## config.mk

```make
export PLATFORM = asap7
export DESIGN_NAME = vram_arbiter_flat
export DESIGN_NICKNAME = d
export VERILOG_FILES = /design/src/rtl/vram_arbiter_if.sv /design/src/rtl/vram_arbiter.sv /design/src/flat_wrapper.sv
export SDC_FILE = /design/constraint.sdc
export NUM_CORES = 1
export LEC_CHECK = 0
export ABC_AREA = 0
export BUFFER_PORTS_ARGS = -buffer_cell BUFx4_ASAP7_75t_R
export CORE_ASPECT_RATIO = 0.5
export CORE_MARGIN = 2
export CORE_UTILIZATION = 40
export CORNER = WC
export DETAILED_ROUTE_END_ITERATION = 8
export GPL_TIMING_DRIVEN = 0
export MAX_ROUTING_LAYER = M5
export PLACE_DENSITY = 0.61
export SYNTH_ARGS = -nofsm -noshare
export SYNTH_HDL_FRONTEND = slang
export SYNTH_SLANG_ARGS = --single-unit
```

## constraint.sdc

```tcl
# times in ps, capacitances in fF
create_clock -name pixClk -period 770 [get_ports pixClk]
set_input_delay 77 -clock pixClk [delete_from_list [all_inputs] [get_ports pixClk]]
set_output_delay 77 -clock pixClk [all_outputs]
set_load 1 [all_outputs]
```

## src/rtl/vram_arbiter_if.sv

```systemverilog
// rtl/vram_arbiter_if.sv - signal bundle between the VRAM arbiter, fetch/snoop logic and VRAM pins
interface vram_arbiter_if;
  logic [2:0]  seq;
  logic        vidReq;
  logic [14:0] vidAddr;
  logic [7:0]  vidData;
  logic        vidDataValid;
  logic        wrValid;
  logic [14:0] wrAddr;
  logic [7:0]  wrData;
  logic        wrReady;
  logic        fifoEmpty;
  logic        overflow;
  logic [14:0] vramAddr;
  logic [7:0]  vramDataIn;
  logic [7:0]  vramDataOut;
  logic        vramDrive;
  logic        nvramOE;
  logic        nvramWE;

  modport master (
    input  seq, vidReq, vidAddr, wrValid, wrAddr, wrData, vramDataIn,
    output vidData, vidDataValid, wrReady, fifoEmpty, overflow,
           vramAddr, vramDataOut, vramDrive, nvramOE, nvramWE
  );

  modport slave (
    output seq, vidReq, vidAddr, wrValid, wrAddr, wrData, vramDataIn,
    input  vidData, vidDataValid, wrReady, fifoEmpty, overflow,
           vramAddr, vramDataOut, vramDrive, nvramOE, nvramWE
  );
endinterface

```

## src/rtl/vram_arbiter.sv

```systemverilog
// rtl/vram_arbiter.sv - VRAM port sequencer: one reserved video read per 8-cycle character,
// queued CPU writes drained in the remaining slots.
module vram_arbiter #(
  parameter int FIFO_DEPTH = 4,
  parameter int VID_SLOT   = 0
) (
  input  logic           pixClk,
  input  logic           reset,
  vram_arbiter_if.master bus
);
  localparam int PW = $clog2(FIFO_DEPTH);
  localparam int CW = PW + 1;
  localparam logic [CW-1:0] FULL_CNT = CW'(FIFO_DEPTH);
  localparam logic [2:0]    VID_OFF  = 3'(VID_SLOT);

  typedef enum logic [2:0] {IDLE, RD1, RD2, WSET, WPUL, WHLD} state_t;
  state_t state, nextState;

  logic [2:0] off;
  assign off = bus.seq - VID_OFF;

  logic [14:0]   qAddr [FIFO_DEPTH];
  logic [7:0]    qData [FIFO_DEPTH];
  logic [PW-1:0] rdPtr, wrPtr;
  logic [CW-1:0] count, countNext;
  logic          push, pop;

  assign push      = bus.wrValid && bus.wrReady;
  assign pop       = (state == WPUL);
  assign countNext = count + CW'(push) - CW'(pop);

  // A write may only start at off<=5 so its three cycles end by off 7.
  logic vidStart, wrStart;
  assign vidStart = (off == 3'd0) && bus.vidReq;
  assign wrStart  = (count != '0) && (off <= 3'd5) && !vidStart;

  always_ff @(posedge pixClk or posedge reset) begin
    if (reset) state <= IDLE;
    else       state <= nextState;
  end

  // RD2 and WHLD dispatch directly so back-to-back slots lose no cycle.
  always_comb begin
    nextState = state;
    case (state)
      IDLE, RD2, WHLD: begin
        if (vidStart)     nextState = RD1;
        else if (wrStart) nextState = WSET;
        else              nextState = IDLE;
      end
      RD1:     nextState = RD2;
      WSET:    nextState = WPUL;
      WPUL:    nextState = WHLD;
      default: nextState = IDLE;
    endcase
  end

  logic oeNext, weNext, driveNext, loadVid, loadWr;
  always_comb begin
    oeNext    = 1'b1;
    weNext    = 1'b1;
    driveNext = 1'b0;
    loadVid   = 1'b0;
    loadWr    = 1'b0;
    case (nextState)
      RD1: begin
        oeNext  = 1'b0;
        loadVid = 1'b1;
      end
      RD2:  oeNext = 1'b0;
      WSET: begin
        driveNext = 1'b1;
        loadWr    = 1'b1;
      end
      WPUL: begin
        driveNext = 1'b1;
        weNext    = 1'b0;
      end
      WHLD:    driveNext = 1'b1;
      default: ;
    endcase
  end

  always_ff @(posedge pixClk or posedge reset) begin
    if (reset) begin
      bus.nvramOE      <= 1'b1;
      bus.nvramWE      <= 1'b1;
      bus.vramDrive    <= 1'b0;
      bus.vramAddr     <= '0;
      bus.vramDataOut  <= '0;
      bus.vidData      <= '0;
      bus.vidDataValid <= 1'b0;
    end else begin
      bus.nvramOE      <= oeNext;
      bus.nvramWE      <= weNext;
      bus.vramDrive    <= driveNext;
      bus.vidDataValid <= (state == RD2);
      if (state == RD2) bus.vidData <= bus.vramDataIn;
      if (loadVid) begin
        bus.vramAddr <= bus.vidAddr;
      end else if (loadWr) begin
        bus.vramAddr    <= qAddr[rdPtr];
        bus.vramDataOut <= qData[rdPtr];
      end
    end
  end

  // Queue storage needs no reset; the pointers and count define validity.
  always_ff @(posedge pixClk) begin
    if (push) begin
      qAddr[wrPtr] <= bus.wrAddr;
      qData[wrPtr] <= bus.wrData;
    end
  end

  always_ff @(posedge pixClk or posedge reset) begin
    if (reset) begin
      rdPtr         <= '0;
      wrPtr         <= '0;
      count         <= '0;
      bus.wrReady   <= 1'b1;
      bus.fifoEmpty <= 1'b1;
      bus.overflow  <= 1'b0;
    end else begin
      if (push) wrPtr <= wrPtr + 1'b1;
      if (pop)  rdPtr <= rdPtr + 1'b1;
      count         <= countNext;
      bus.wrReady   <= (countNext != FULL_CNT);
      bus.fifoEmpty <= (countNext == '0);
      if (bus.wrValid && !bus.wrReady) bus.overflow <= 1'b1;
    end
  end
endmodule

```

## src/flat_wrapper.sv

```systemverilog
// flat-port wrapper written by rule: the top's interface ports become plain ports
module vram_arbiter_flat 
#(
  parameter int FIFO_DEPTH = 4,
  parameter int VID_SLOT   = 0
)
  (pixClk, reset, bus_seq, bus_vidReq, bus_vidAddr, bus_wrValid, bus_wrAddr, bus_wrData, bus_vramDataIn, bus_vidData, bus_vidDataValid, bus_wrReady, bus_fifoEmpty, bus_overflow, bus_vramAddr, bus_vramDataOut, bus_vramDrive, bus_nvramOE, bus_nvramWE);
  vram_arbiter_if bus_i ();
  input  logic pixClk;
  input  logic reset;
  input wire logic [$bits(bus_i.seq)-1:0] bus_seq;
  input wire logic [$bits(bus_i.vidReq)-1:0] bus_vidReq;
  input wire logic [$bits(bus_i.vidAddr)-1:0] bus_vidAddr;
  input wire logic [$bits(bus_i.wrValid)-1:0] bus_wrValid;
  input wire logic [$bits(bus_i.wrAddr)-1:0] bus_wrAddr;
  input wire logic [$bits(bus_i.wrData)-1:0] bus_wrData;
  input wire logic [$bits(bus_i.vramDataIn)-1:0] bus_vramDataIn;
  output wire logic [$bits(bus_i.vidData)-1:0] bus_vidData;
  output wire logic [$bits(bus_i.vidDataValid)-1:0] bus_vidDataValid;
  output wire logic [$bits(bus_i.wrReady)-1:0] bus_wrReady;
  output wire logic [$bits(bus_i.fifoEmpty)-1:0] bus_fifoEmpty;
  output wire logic [$bits(bus_i.overflow)-1:0] bus_overflow;
  output wire logic [$bits(bus_i.vramAddr)-1:0] bus_vramAddr;
  output wire logic [$bits(bus_i.vramDataOut)-1:0] bus_vramDataOut;
  output wire logic [$bits(bus_i.vramDrive)-1:0] bus_vramDrive;
  output wire logic [$bits(bus_i.nvramOE)-1:0] bus_nvramOE;
  output wire logic [$bits(bus_i.nvramWE)-1:0] bus_nvramWE;
  assign bus_i.seq = bus_seq;
  assign bus_i.vidReq = bus_vidReq;
  assign bus_i.vidAddr = bus_vidAddr;
  assign bus_i.wrValid = bus_wrValid;
  assign bus_i.wrAddr = bus_wrAddr;
  assign bus_i.wrData = bus_wrData;
  assign bus_i.vramDataIn = bus_vramDataIn;
  assign bus_vidData = bus_i.vidData;
  assign bus_vidDataValid = bus_i.vidDataValid;
  assign bus_wrReady = bus_i.wrReady;
  assign bus_fifoEmpty = bus_i.fifoEmpty;
  assign bus_overflow = bus_i.overflow;
  assign bus_vramAddr = bus_i.vramAddr;
  assign bus_vramDataOut = bus_i.vramDataOut;
  assign bus_vramDrive = bus_i.vramDrive;
  assign bus_nvramOE = bus_i.nvramOE;
  assign bus_nvramWE = bus_i.nvramWE;
  vram_arbiter #(.FIFO_DEPTH(FIFO_DEPTH), .VID_SLOT(VID_SLOT)) u_core (.pixClk(pixClk), .reset(reset), .bus(bus_i));
endmodule
```

-- Yosys cells after proc, flatten, opt, wreduce, memory -nomap -nowiden
Memories as Yosys holds them, arrays and structs flattened. A register that Yosys moved wholly into a read port is not among the register bits.
Cells that the tools add are included.
- output and inout bits: 38
- RAM bits: 92
- memories kept: 2
- word-level logic and storage cells: 60
- flip-flop bits (word level): 40
- memories (memory ; depth ; width ; read ports ; clocked after memory_dff ; write ports ; line ; text):
    u_core.qAddr ; 4 ; 15 ; 1 ; 0 ; 1 ; vram_arbiter.sv:22 ; logic [14:0] qAddr [FIFO_DEPTH];
    u_core.qData ; 4 ; 8 ; 1 ; 1 ; 1 ; vram_arbiter.sv:23 ; logic [7:0] qData [FIFO_DEPTH];
- bitwise operators: 1
- order comparisons: 1
- eq/ne operators: 11
- mux-type cells: 12
- reductions and logical operators: 16
- $add $sub $neg: 4
- operator list (operator ; count):
    15-bit two-way mux ; 2
    3-bit by 2-bit == test with 1-bit output, second input constant ; 4
    3-bit == test, second input constant ; 4
    3-bit case mux with 4 select lines ; 1
    3-bit zero test ; 3
    1-bit two-way mux ; 7
    3-bit by 1-bit == test with 1-bit output, second input constant ; 2
    3-bit OR reduction ; 2
    1-bit logical AND ; 5
    2-bit by 1-bit adder with 2-bit output, second input constant ; 2
    3-bit by 1-bit adder with 3-bit output ; 1
    3-bit <= comparator, second input constant ; 1
    3-bit two-way mux ; 1
    3-bit inequality test, second input constant ; 1
    3-bit nonzero test ; 1
    3-bit by 1-bit subtractor with 3-bit output ; 1
    1-bit zero test ; 2
    2-bit two-way mux ; 1
    2-bit AND reduction ; 1
    2-bit nonzero test ; 1
    2-bit OR reduction ; 1
    1-bit NOT ; 1

-- Longest topological paths before layout
Gate-level depths: netlist (run 1).
- word-level depth: 11
- mapped depth: 9
- mapped depth without buffers: 9

-- Worst setup path after synthesis (run 1)
OpenSTA, ideal clock, no wires.
- kind: reg2reg
- start point: reg u_core.state[2]
- end point: reg u_core.bus.fifoEmpty (netlist name)
- arrival: 468.4 ps
- buffers on the path: 0
- slack: 263.7 ps
- data required time: 732.1 ps
- cell stages (with the launch flop): 10
- cells stage by stage: DFFASRHQNx1 -> INVx1 -> AND3x2 -> XNOR2x2 -> AND3x1 -> FAx1 -> XOR2x2 -> XNOR2x2 -> INVx1 -> NOR3x1
- longest elaborated chain between the ends: 3
- RTL lines (what ; line ; text):
    start, declared ; vram_arbiter.sv:17 ; state_t state, nextState;
    start signal, assigned ; vram_arbiter.sv:39 ; else state <= nextState;
    3-bit == test ; vram_arbiter.sv:29 ; assign pop = (state == WPUL);
    3-bit by 1-bit subtractor with 3-bit output ; vram_arbiter.sv:30 ; assign countNext = count + CW'(push) - CW'(pop);
    via u_core.countNext[2] ; vram_arbiter.sv:25 ; logic [CW-1:0] count, countNext;
    3-bit zero test ; vram_arbiter.sv:129 ; bus.fifoEmpty <= (countNext == '0);
The timed path passes the listed nets, and every way through them passes these cells.
A chain may end at the register's enable or synchronous reset.

-- Worst setup path after layout (run 1)
- start point: reg u_core.state[2]
- end point: reg u_core.bus.fifoEmpty (netlist name)
- longest elaborated chain between the ends: 3
- RTL lines (what ; line):
    3-bit == test ; vram_arbiter.sv:29
    3-bit by 1-bit subtractor with 3-bit output ; vram_arbiter.sv:30
    via u_core.countNext[2] ; vram_arbiter.sv:25
    3-bit zero test ; vram_arbiter.sv:129
The timed path passes the listed nets, and every way through them passes these cells.

==> flow_summary.ini, run 1 <==
[status]
outcome = finished, final reports clean

[cts]
clk_pin_slew_ps = 20
cts_tree = done
postCtsSetupBuffers = 0
ctsHoldBuffers = 1
cts.repair.resized = 0
cts_buffer_depth = 2
clock-root-buffer = BUFx8
clock_latency_ps = 113
cts.sinks = 140
cts_max_level = 4
numCtsBuffers = 17

[pwr]
clockPowerShare_pct = 20.6
comb_power_share_pct = 43.7
power_density_nw_per_um2 = 9370
p_leak_nw = 1260
p_sw_uw = 346
power_switching_share_pct = 32.1
seqPwrFrac_pct = 35.7
finalPower_mw = 1.08
p_int_uw = 731
ir_drop_mv = 4.53

[logic_synthesis]
ys_warn_count = 1
ys_seq_area_share_pct = 48.1
synth_cell_types = 33
synth_area_leaders = DFFHQNx1 (29%), DFFASRHQNx1 (19%), AO21x1 (10%)
syn_area_um2 = 93.7
ys_ff_latch = 140
synth_area_leader_cell = DFFHQNx1
synth_cells = 709
yosys.area.top_type_share_pct = 28.6
syn_area_per_cell_um2 = 0.132

[floorplanning]
die-height_um = 14.8
start_util_pct = 41.3
rows = 39
die_area_um2 = 380
io_pins = 91
core-area_um2 = 227
fp.dieW_um = 25.6

[route]
via_per_inst = 6.87
ant_nets = 0
via_count = 6591
wl_um = 2200
drt_first_pass_iters = 4
wl_m4_um = 189
routedWlPerCell_um = 2.30
drc = 0
wl_m2_um = 938
drtIter0Drc = 135
route.m3.wl_um = 957

[placed_design]
placed_cell_area_um2 = 108
dpl.hpwl_um = 1570
port_buffers = 90
gp_congestion = 0.593

[timing]
fin_skew_ps = 9.54
tns_ps = 0
max_slew_margin_pct = 61.4
rsz0062_at_grt = false
fmax_ghz = 1.87
tightestPinTransition_ps = 123
setup-violations-final = 0
whs_ps = 10.4
post-route-period-util_pct = 69.6
drv_slew = 0
fin_crit_ps = 536
finalHoldViolCount = 0

[setup_path]
slowest_stage = DFFASRHQNx1
crit_fanout = 6
crit_required_ps = 850
arrival_ps = 616
crit_chain = INVx1 > AND3x2 > XNOR2x2 > AND3x1 > FAx1 > XOR2x2 > XNOR2x2 > INVx1 > NOR3x1
cpPeakStageDelay_ps = 119
r2r_start = u_core.state[2]$_DFF_PP0_
worst-setup-path-type = reg -> reg
end_kind = flip-flop
critPathLaunchType = flip-flop
critPathLaunch = u_core.state[2]$_DFF_PP0_

[finish]
syn_to_final_growth_pct = 22.8
utilization_pct = 50.7
antennaDiodeCount = 0
final_nets = 922
design_area_um2 = 115
fillers = 1200
drive_gt1_share_pct = 29.5

[global_route]
grt_pass1_wl_um = 3350
grt_overflow_total = 0
grt_max_degree = 25
grt_usage_pct = 9.14
grt_pass1_vias = 6027

[run]
drv_cap = 0

[hold_path]
min_from = bus_wrData[2]
hp-class = in -> reg
## layout make-up
class                   instances  area [um2]  area share (%)
clock inverters                 8       0.642           0.558
plain buffers                  52        4.69            4.08
flip-flops and latches        140        45.0            39.1
inverters                      99        4.39            3.81
repair buffers                 93        9.84            8.56
tie cells                      48        2.10            1.83
multi-input cells             417        39.5            34.4
well taps                      78        2.27            1.98
clock buffers                  24        6.53            5.68
## layout by cell type (no fill, tap or decap), drive strengths merged
master and count:
TIEHI 48, FA 1, INV 107, XOR2 1
AO21 111, AOI21 1, XNOR2 7, OA211 40
BUF 169, AO32 9, OA21 24, NOR2 101
NAND2 64, AO31 1, AND4 2, DFFASRHQN 48
AND2 4, NOR3 1, OR4 10, DFFHQN 92
OR2 1, OR3 26, AND3 12, AO22 1
## sequential cells by signal (all words and copies together) (netlist names)
register / cells
u_core.state: 3
u_core.wrPtr: 2
u_core.bus.vramAddr: 15
u_core.count: 3
u_core.qData: 32
u_core.rdPtr: 2
u_core.bus.wrReady: 1
u_core.bus.fifoEmpty: 1
u_core.bus.nvramOE: 1
u_core.bus.vramDrive: 1
u_core.bus.vidData: 8
u_core.bus.vidDataValid: 1
u_core.qAddr: 60
u_core.bus.vramDataOut: 8
u_core.bus.nvramWE: 1
u_core.bus.overflow: 1
## power groups by stage
stage / registers [mW] / clock network (mW) / logic [mW]
after floorplan: 0.383 / 0 / 0.377
after global placement: 0.389 / 0 / 0.468
after detailed placement: 0.389 / 0 / 0.471
after CTS: 0.385 / 0.223 / 0.474
after global routing: 0.391 / 0.229 / 0.498
final: 0.385 / 0.222 / 0.472
## stage by stage
| stage | setup WS (ps) | cells |
|---|---|---|
| 6_report | 234 | 959 |
| 4_1_cts | 233 | 959 |
| 3_5_place_dp | 232 | 926 |
| 5_1_grt | 214 | 959 |
| 2_1_floorplan | 264 | 756 |
| 3_3_place_gp | 231 | 924 |
## synthesized netlist by cell type (all sizes together)
cell / n
AO21: 111
AND3: 12
AO22: 1
NAND2: 64
OR2: 1
XOR2: 1
AOI21: 1
OR3: 26
NOR3: 1
AND4: 2
XNOR2: 7
AND2: 4
DFFASRHQN: 48
OA211: 40
FA: 1
TIEHI: 1
BUF: 52
OR4: 10
OA21: 24
DFFHQN: 92
AO31: 1
NOR2: 101
INV: 99
AO32: 9
## worst max-delay path, delay by kind of cell (launching register included)
family / cells / cell delay, ps
buffers and inverters: 2 / 60
AND/OR/NAND/NOR: 3 / 124
adder cells (fa/ha/maj): 1 / 37
XOR/XNOR: 3 / 163
flip-flops: 1 / 119
## layer usage
layer	global-route usage [%]	part of all wire, %	vias to the layer above
M7	-	0	-
M3	12.6	43	334
M6	-	0	0
M5	2.96	5.4	0
M1	-	-	2562
M2	17.0	43	3602
M4	2.08	8.6	93
## logic make-up after synthesis
kind of cell | count (synthesis) | share of synthesized area [%]
compound gates | 187 | 19.6
xor+xnor | 8 | 1.39
fa+ha+maj | 1 | 0.218
buf+inv | 151 | 9.67
flops | 140 | 48.1
other cells | 1 | 0.0467
simple gates | 221 | 21.0
## final timing paths
kind / to / slack [ps] / depth (start not counted)
setup reg to reg: u_core.bus.fifoEmpty$_DFF_PP1_ / 234 / 9
hold reg to reg: u_core.bus.overflow$_DFFE_PP0P_ / 99 / 2
setup / recovery: u_core.bus.fifoEmpty$_DFF_PP1_ / 234 / 9
hold / removal: u_core.qData[2][2]$_DFFE_PP_ / 10 / 2
max in group asynchronous: u_core.bus.fifoEmpty$_DFF_PP1_ / 611 / 5
min in group asynchronous: u_core.bus.vidData[5]$_DFFE_PP0P_ / 17 / 3
No activity file was read; power rests on OpenSTA's default activity.
==> inputs of run 2 (changes only) <==
clock period = 540 ps   (was 770 ps; I/O delays follow)
==> flow_summary.ini, run 2 (synthesis results as in run 1) <==
[status]
outcome = finished, final reports clean

[timing]
fmax_ghz = 1.91
post-route-period-util_pct = 96.7
drv_slew = 0
fin_crit_ps = 522
setup_slack_ps = 17.6
max_slew_margin_pct = 60.0
finalHoldViolCount = 0
tightestPinTransition_ps = 128
fin_skew_ps = 8.87
setup-violations-final = 0
whs_ps = 14.1

[finish]
final_nets = 948
final_cell_mix = AO21x1 (111), NOR2x1 (101), INVx1 (95), DFFHQNx1 (92), BUFx4 (90)
drive_gt1_share_pct = 31.6
utilization_pct = 51.5
top_regs = u_core.qAddr: 60 flops, u_core.qData: 32 flops, u_core.bus.vramAddr: 15 flops
largest_reg_flops = 60
final_common_cell = AO21x1
top_register = u_core.qAddr
antennaDiodeCount = 0
syn_to_final_growth_pct = 24.9

[global_route]
busiest_layer = M2
grt_max_degree = 25
grt_overflow_total = 0
grt_pass1_vias = 6138
grt_use_m3_pct = 12.9
gr-usage-m2_pct = 17.1
m4_usage_pct = 1.97
grt_usage_pct = 9.17
grt_pass1_wl_um = 3370

[setup_path]
path_buf_inv = 2
rrSetupSlack_ps = 18
cpMostUsedCell = XNOR2x2
crit_required_ps = 620
reg2regPathDepth = 9
worst-setup-path-type = reg -> reg
arrival_ps = 603
crit_fanout = 6
cpPeakStageDelay_ps = 121
crit_chain = INVx2 > AND3x2 > XNOR2x2 > AND3x1 > FAx1 > XOR2x2 > XNOR2x2 > INVx1 > NOR3x1
slowest_stage = DFFASRHQNx1
r2r_start = u_core.state[2]$_DFF_PP0_
critPathLaunchType = flip-flop
crit_family = XOR/XNOR gates
r2r_end = u_core.bus.fifoEmpty$_DFF_PP1_
end_kind = flip-flop

[cts]
clock_latency_ps = 113
numCtsBuffers = 17
cts_tree = done
cts_max_level = 4
cts.sinks = 140
clock-root-buffer = BUFx8
clk_pin_slew_ps = 20
cts_buffer_depth = 2

[pwr]
p_leak_nw = 1290
finalPower_mw = 1.54
power_density_nw_per_um2 = 13200
ir_drop_mv = 6.21

[floorplanning]
die-height_um = 14.8
core-area_um2 = 227
die_area_um2 = 380
rows = 39
io_pins = 91
fp.dieW_um = 25.6
start_util_pct = 41.3

[placed_design]
port_buffers = 90
dpl.hpwl_um = 1570
gp_congestion = 0.593
pre_cts_ws_ps = 1.86

[hold_path]
hp-class = in -> reg
min_from = bus_wrData[2]
hold_depth = 3
whs_endpoint = u_core.qData[2][2]$_DFFE_PP_

[route]
ant_nets = 0
via_count = 6729
routedWlPerCell_um = 2.25
wl_m4_um = 179
wl_um = 2210
drtIter0Drc = 158
drt_first_pass_iters = 3
via_per_inst = 6.83
route.m3.wl_um = 973
wl_m2_um = 953
drc = 0

[run]
drv_cap = 0
[run 2: cell count changes in the layout (fill, tap and decap cells not counted), sizes merged]
cell,before,now
BUF,169,195
[run 2: report_power, final]
part / internal (mW) / switching (mW) / leakage (nW)
Sequential: 0.462 / 0.0862 / 401
Combinational: 0.377 / 0.298 / 737
Clock: 0.205 / 0.111 / 150
[run 2: per-layer routing]
layer / part of all wire (%) / up-vias
M3: 44 / 344
M7: 0 / -
M4: 8.1 / 90
M6: 0 / 0
M1: - / 2614
M5: 4.8 / 0
M2: 43 / 3681
[run 2: how the worst max path moves through the flow]
stage	endpoint	slack, ps	startpoint	cells after the start
after floorplan	u_core.bus.fifoEmpty$_DFF_PP1_	34	u_core.state[2]$_DFF_PP0_	9
after global placement	u_core.bus.fifoEmpty$_DFF_PP1_	8	u_core.state[2]$_DFF_PP0_	9
after detailed placement	u_core.bus.fifoEmpty$_DFF_PP1_	2	u_core.state[2]$_DFF_PP0_	9
after CTS	u_core.bus.fifoEmpty$_DFF_PP1_	3	u_core.state[2]$_DFF_PP0_	9
after global routing	u_core.bus.fifoEmpty$_DFF_PP1_	-0.2	u_core.state[2]$_DFF_PP0_	9
final	u_core.bus.fifoEmpty$_DFF_PP1_	18	u_core.state[2]$_DFF_PP0_	9
[run 2: timing repair]
item	in CTS	in global routing
hold endpoints to repair	102	0
gates resized for setup	0	1
setup buffers	0	1
endpoints found under the setup margin	0	3
hold buffers	26	0
[run 2: stage by stage]
step | instances | TNS [ps] | area (um2)
2_1_floorplan | 756 | 0 | 95.7
3_3_place_gp | 924 | 0 | 107
3_5_place_dp | 926 | 0 | 108
4_1_cts | 984 | 0 | 117
5_1_grt | 985 | -0.164 | 117
6_report | 985 | 0 | 117
[run 2: area by class of cell]
type	count	area, um2
tie	48	2.10
sequential	140	45.0
clock buffer	24	6.53
tap	78	2.27
buffer	52	4.69
multi-input combinational	417	39.5
inverter	99	4.40
timing repair buffer	119	11.7
clock inverter	8	0.642
fill	1209	110
[run 2: tightest hold or removal path: cells and delay by family]
kind	cells	cell delay, ps
compound gates	1	32
buf+inv	2	63
==> inputs of run 3 (changes only) <==
clock period = 660 ps   (was 540 ps; I/O delays follow)
==> flow_summary.ini, run 3 (synthesis results as in run 1) <==
[cts]
cts_tree = done
clk_pin_slew_ps = 18
numCtsBuffers = 17
cts_buffer_depth = 2
cts.sinks = 140
clock-root-buffer = BUFx8
cts_max_level = 4
clock_latency_ps = 114

[timing]
whs_ps = 4.28
rsz0062_at_grt = false
post-route-period-util_pct = 81.2
finalHoldViolCount = 0
drv_slew = 0
tightestPinTransition_ps = 126
fin_crit_ps = 536
setup-violations-final = 0
tns_ps = 0
fmax_ghz = 1.87
max_slew_margin_pct = 60.7
fin_skew_ps = 8.65

[setup_path]
end_kind = flip-flop
crit_family = XOR/XNOR gates
critPathLaunchType = flip-flop
slowest_stage = DFFASRHQNx1
r2r_end = u_core.bus.fifoEmpty$_DFF_PP1_
rrSetupSlack_ps = 124
arrival_ps = 617
cpPeakStageDelay_ps = 119
crit_required_ps = 741
path_buf_inv = 2
crit_chain = INVx1 > AND3x2 > XNOR2x2 > AND3x1 > FAx1 > XOR2x2 > XNOR2x2 > INVx1 > NOR3x1
crit_fanout = 6
worst-setup-path-type = reg -> reg
reg2regPathDepth = 9
r2r_start = u_core.state[2]$_DFF_PP0_

[finish]
final_common_cell = AO21x1
drive_gt1_share_pct = 31.0
final_cells = 978
top_regs = u_core.qAddr: 60 flops, u_core.qData: 32 flops, u_core.bus.vramAddr: 15 flops
fillers = 1213
final_nets = 941
top_register = u_core.qAddr
largest_reg_flops = 60
final_cell_mix = AO21x1 (111), NOR2x1 (101), INVx1 (96), DFFHQNx1 (92), BUFx4 (90)
antennaDiodeCount = 0
syn_to_final_growth_pct = 24.3

[floorplanning]
die_area_um2 = 380
fp.dieW_um = 25.6
die-height_um = 14.8
rows = 39
start_util_pct = 41.3
core-area_um2 = 227
io_pins = 91

[route]
wl_um = 2220
ant_nets = 0
drc = 0
drtIter0Drc = 155
routedWlPerCell_um = 2.27
via_count = 6687
drt_first_pass_iters = 4
via_per_inst = 6.84

[global_route]
grt_usage_pct = 9.16
grt_overflow_total = 0
grt_max_degree = 25
grt_pass1_wl_um = 3360
grt_pass1_vias = 6073

[hold_path]
min_from = bus_wrValid
hp-class = in -> reg
hold_depth = 2
whs_endpoint = u_core.bus.overflow$_DFFE_PP0P_

[placed_design]
gp_congestion = 0.593
dpl.cell_count = 926
dpl.hpwl_um = 1570
port_buffers = 90

[pwr]
power_density_nw_per_um2 = 10800
p_leak_nw = 1280
ir_drop_mv = 5.29

[run]
drv_cap = 0

[status]
outcome = finished, final reports clean
-- run 3: cell types whose count changed in the layout (fill, tap and decap cells not counted), sizes merged --
cell / before / now
BUF: 195 / 188
-- run 3: repair_timing --
| action | in CTS | in global routing |
|---|---|---|
| gates resized for setup | 0 | 0 |
| hold endpoints to repair | 32 | 29 |
| hold buffers | 10 | 10 |
| setup endpoints to repair | 0 | 0 |
| setup buffers | 0 | 0 |
-- run 3: worst reg2reg max path: cells and delay by family (launching register included) --
| family | cells | stage delay, ps |
|---|---|---|
| adders and majority gates | 1 | 37 |
| and+or+nand+nor | 3 | 125 |
| xor gates and xnor gates | 3 | 163 |
| DFF | 1 | 119 |
| buffers and inverters | 2 | 61 |
-- run 3: where the power goes --
group | switching, mW | leakage [nW] | total [mW] | internal, mW
sequential | 0.0704 | 401 | 0.449 | 0.378
clock | 0.0903 | 150 | 0.258 | 0.168
combinational | 0.243 | 730 | 0.552 | 0.308
total | 0.404 | 1280 | 1.26 | 0.854
-- run 3: routing by layer --
layer / vias to the layer above / track usage, % / wire length, um
M2: 3630 / 17.0 / 944
M1: 2600 / - / -
M7: - / - / 0
M4: 96 / 2.03 / 185
M6: 0 / - / 0
M5: 0 / 2.94 / 109
M3: 361 / 12.7 / 978
-- run 3: layout make-up --
type | count | area, um2 | share of cell area [%]
Buffer | 52 | 4.69 | 4.03
Inverter | 99 | 4.39 | 3.77
Tie cell | 48 | 2.10 | 1.80
Timing Repair Buffer | 112 | 11.2 | 9.64
Sequential cell | 140 | 45.0 | 38.7
Tap cell | 78 | 2.27 | 1.95
Clock inverter | 8 | 0.642 | 0.551
Multi-Input combinational cell | 417 | 39.5 | 34.0
Clock buffer | 24 | 6.53 | 5.61
-- run 3: worst max-delay path by stage --
stage,from,to,cells after the start
final,u_core.state[2]$_DFF_PP0_,u_core.bus.fifoEmpty$_DFF_PP1_,9
after global routing,u_core.state[2]$_DFF_PP0_,u_core.bus.fifoEmpty$_DFF_PP1_,9
after CTS,u_core.state[2]$_DFF_PP0_,u_core.bus.fifoEmpty$_DFF_PP1_,9
after detailed placement,u_core.state[2]$_DFF_PP0_,u_core.bus.fifoEmpty$_DFF_PP1_,9
after global placement,u_core.state[2]$_DFF_PP0_,u_core.bus.fifoEmpty$_DFF_PP1_,9
after floorplan,u_core.state[2]$_DFF_PP0_,u_core.bus.fifoEmpty$_DFF_PP1_,9
-- run 3: stage by stage --
stage | cell area (um2) | power, mW | worst slack [ps] | util, %
2_1_floorplan | 95.7 | 0.887 | 154 | -
3_3_place_gp | 107 | 1.00 | 128 | 47.2
3_5_place_dp | 108 | 1.00 | 122 | 47.5
4_1_cts | 116 | 1.26 | 123 | 51.0
5_1_grt | 116 | 1.31 | 104 | 51.3
6_report | 116 | 1.26 | 124 | 51.3
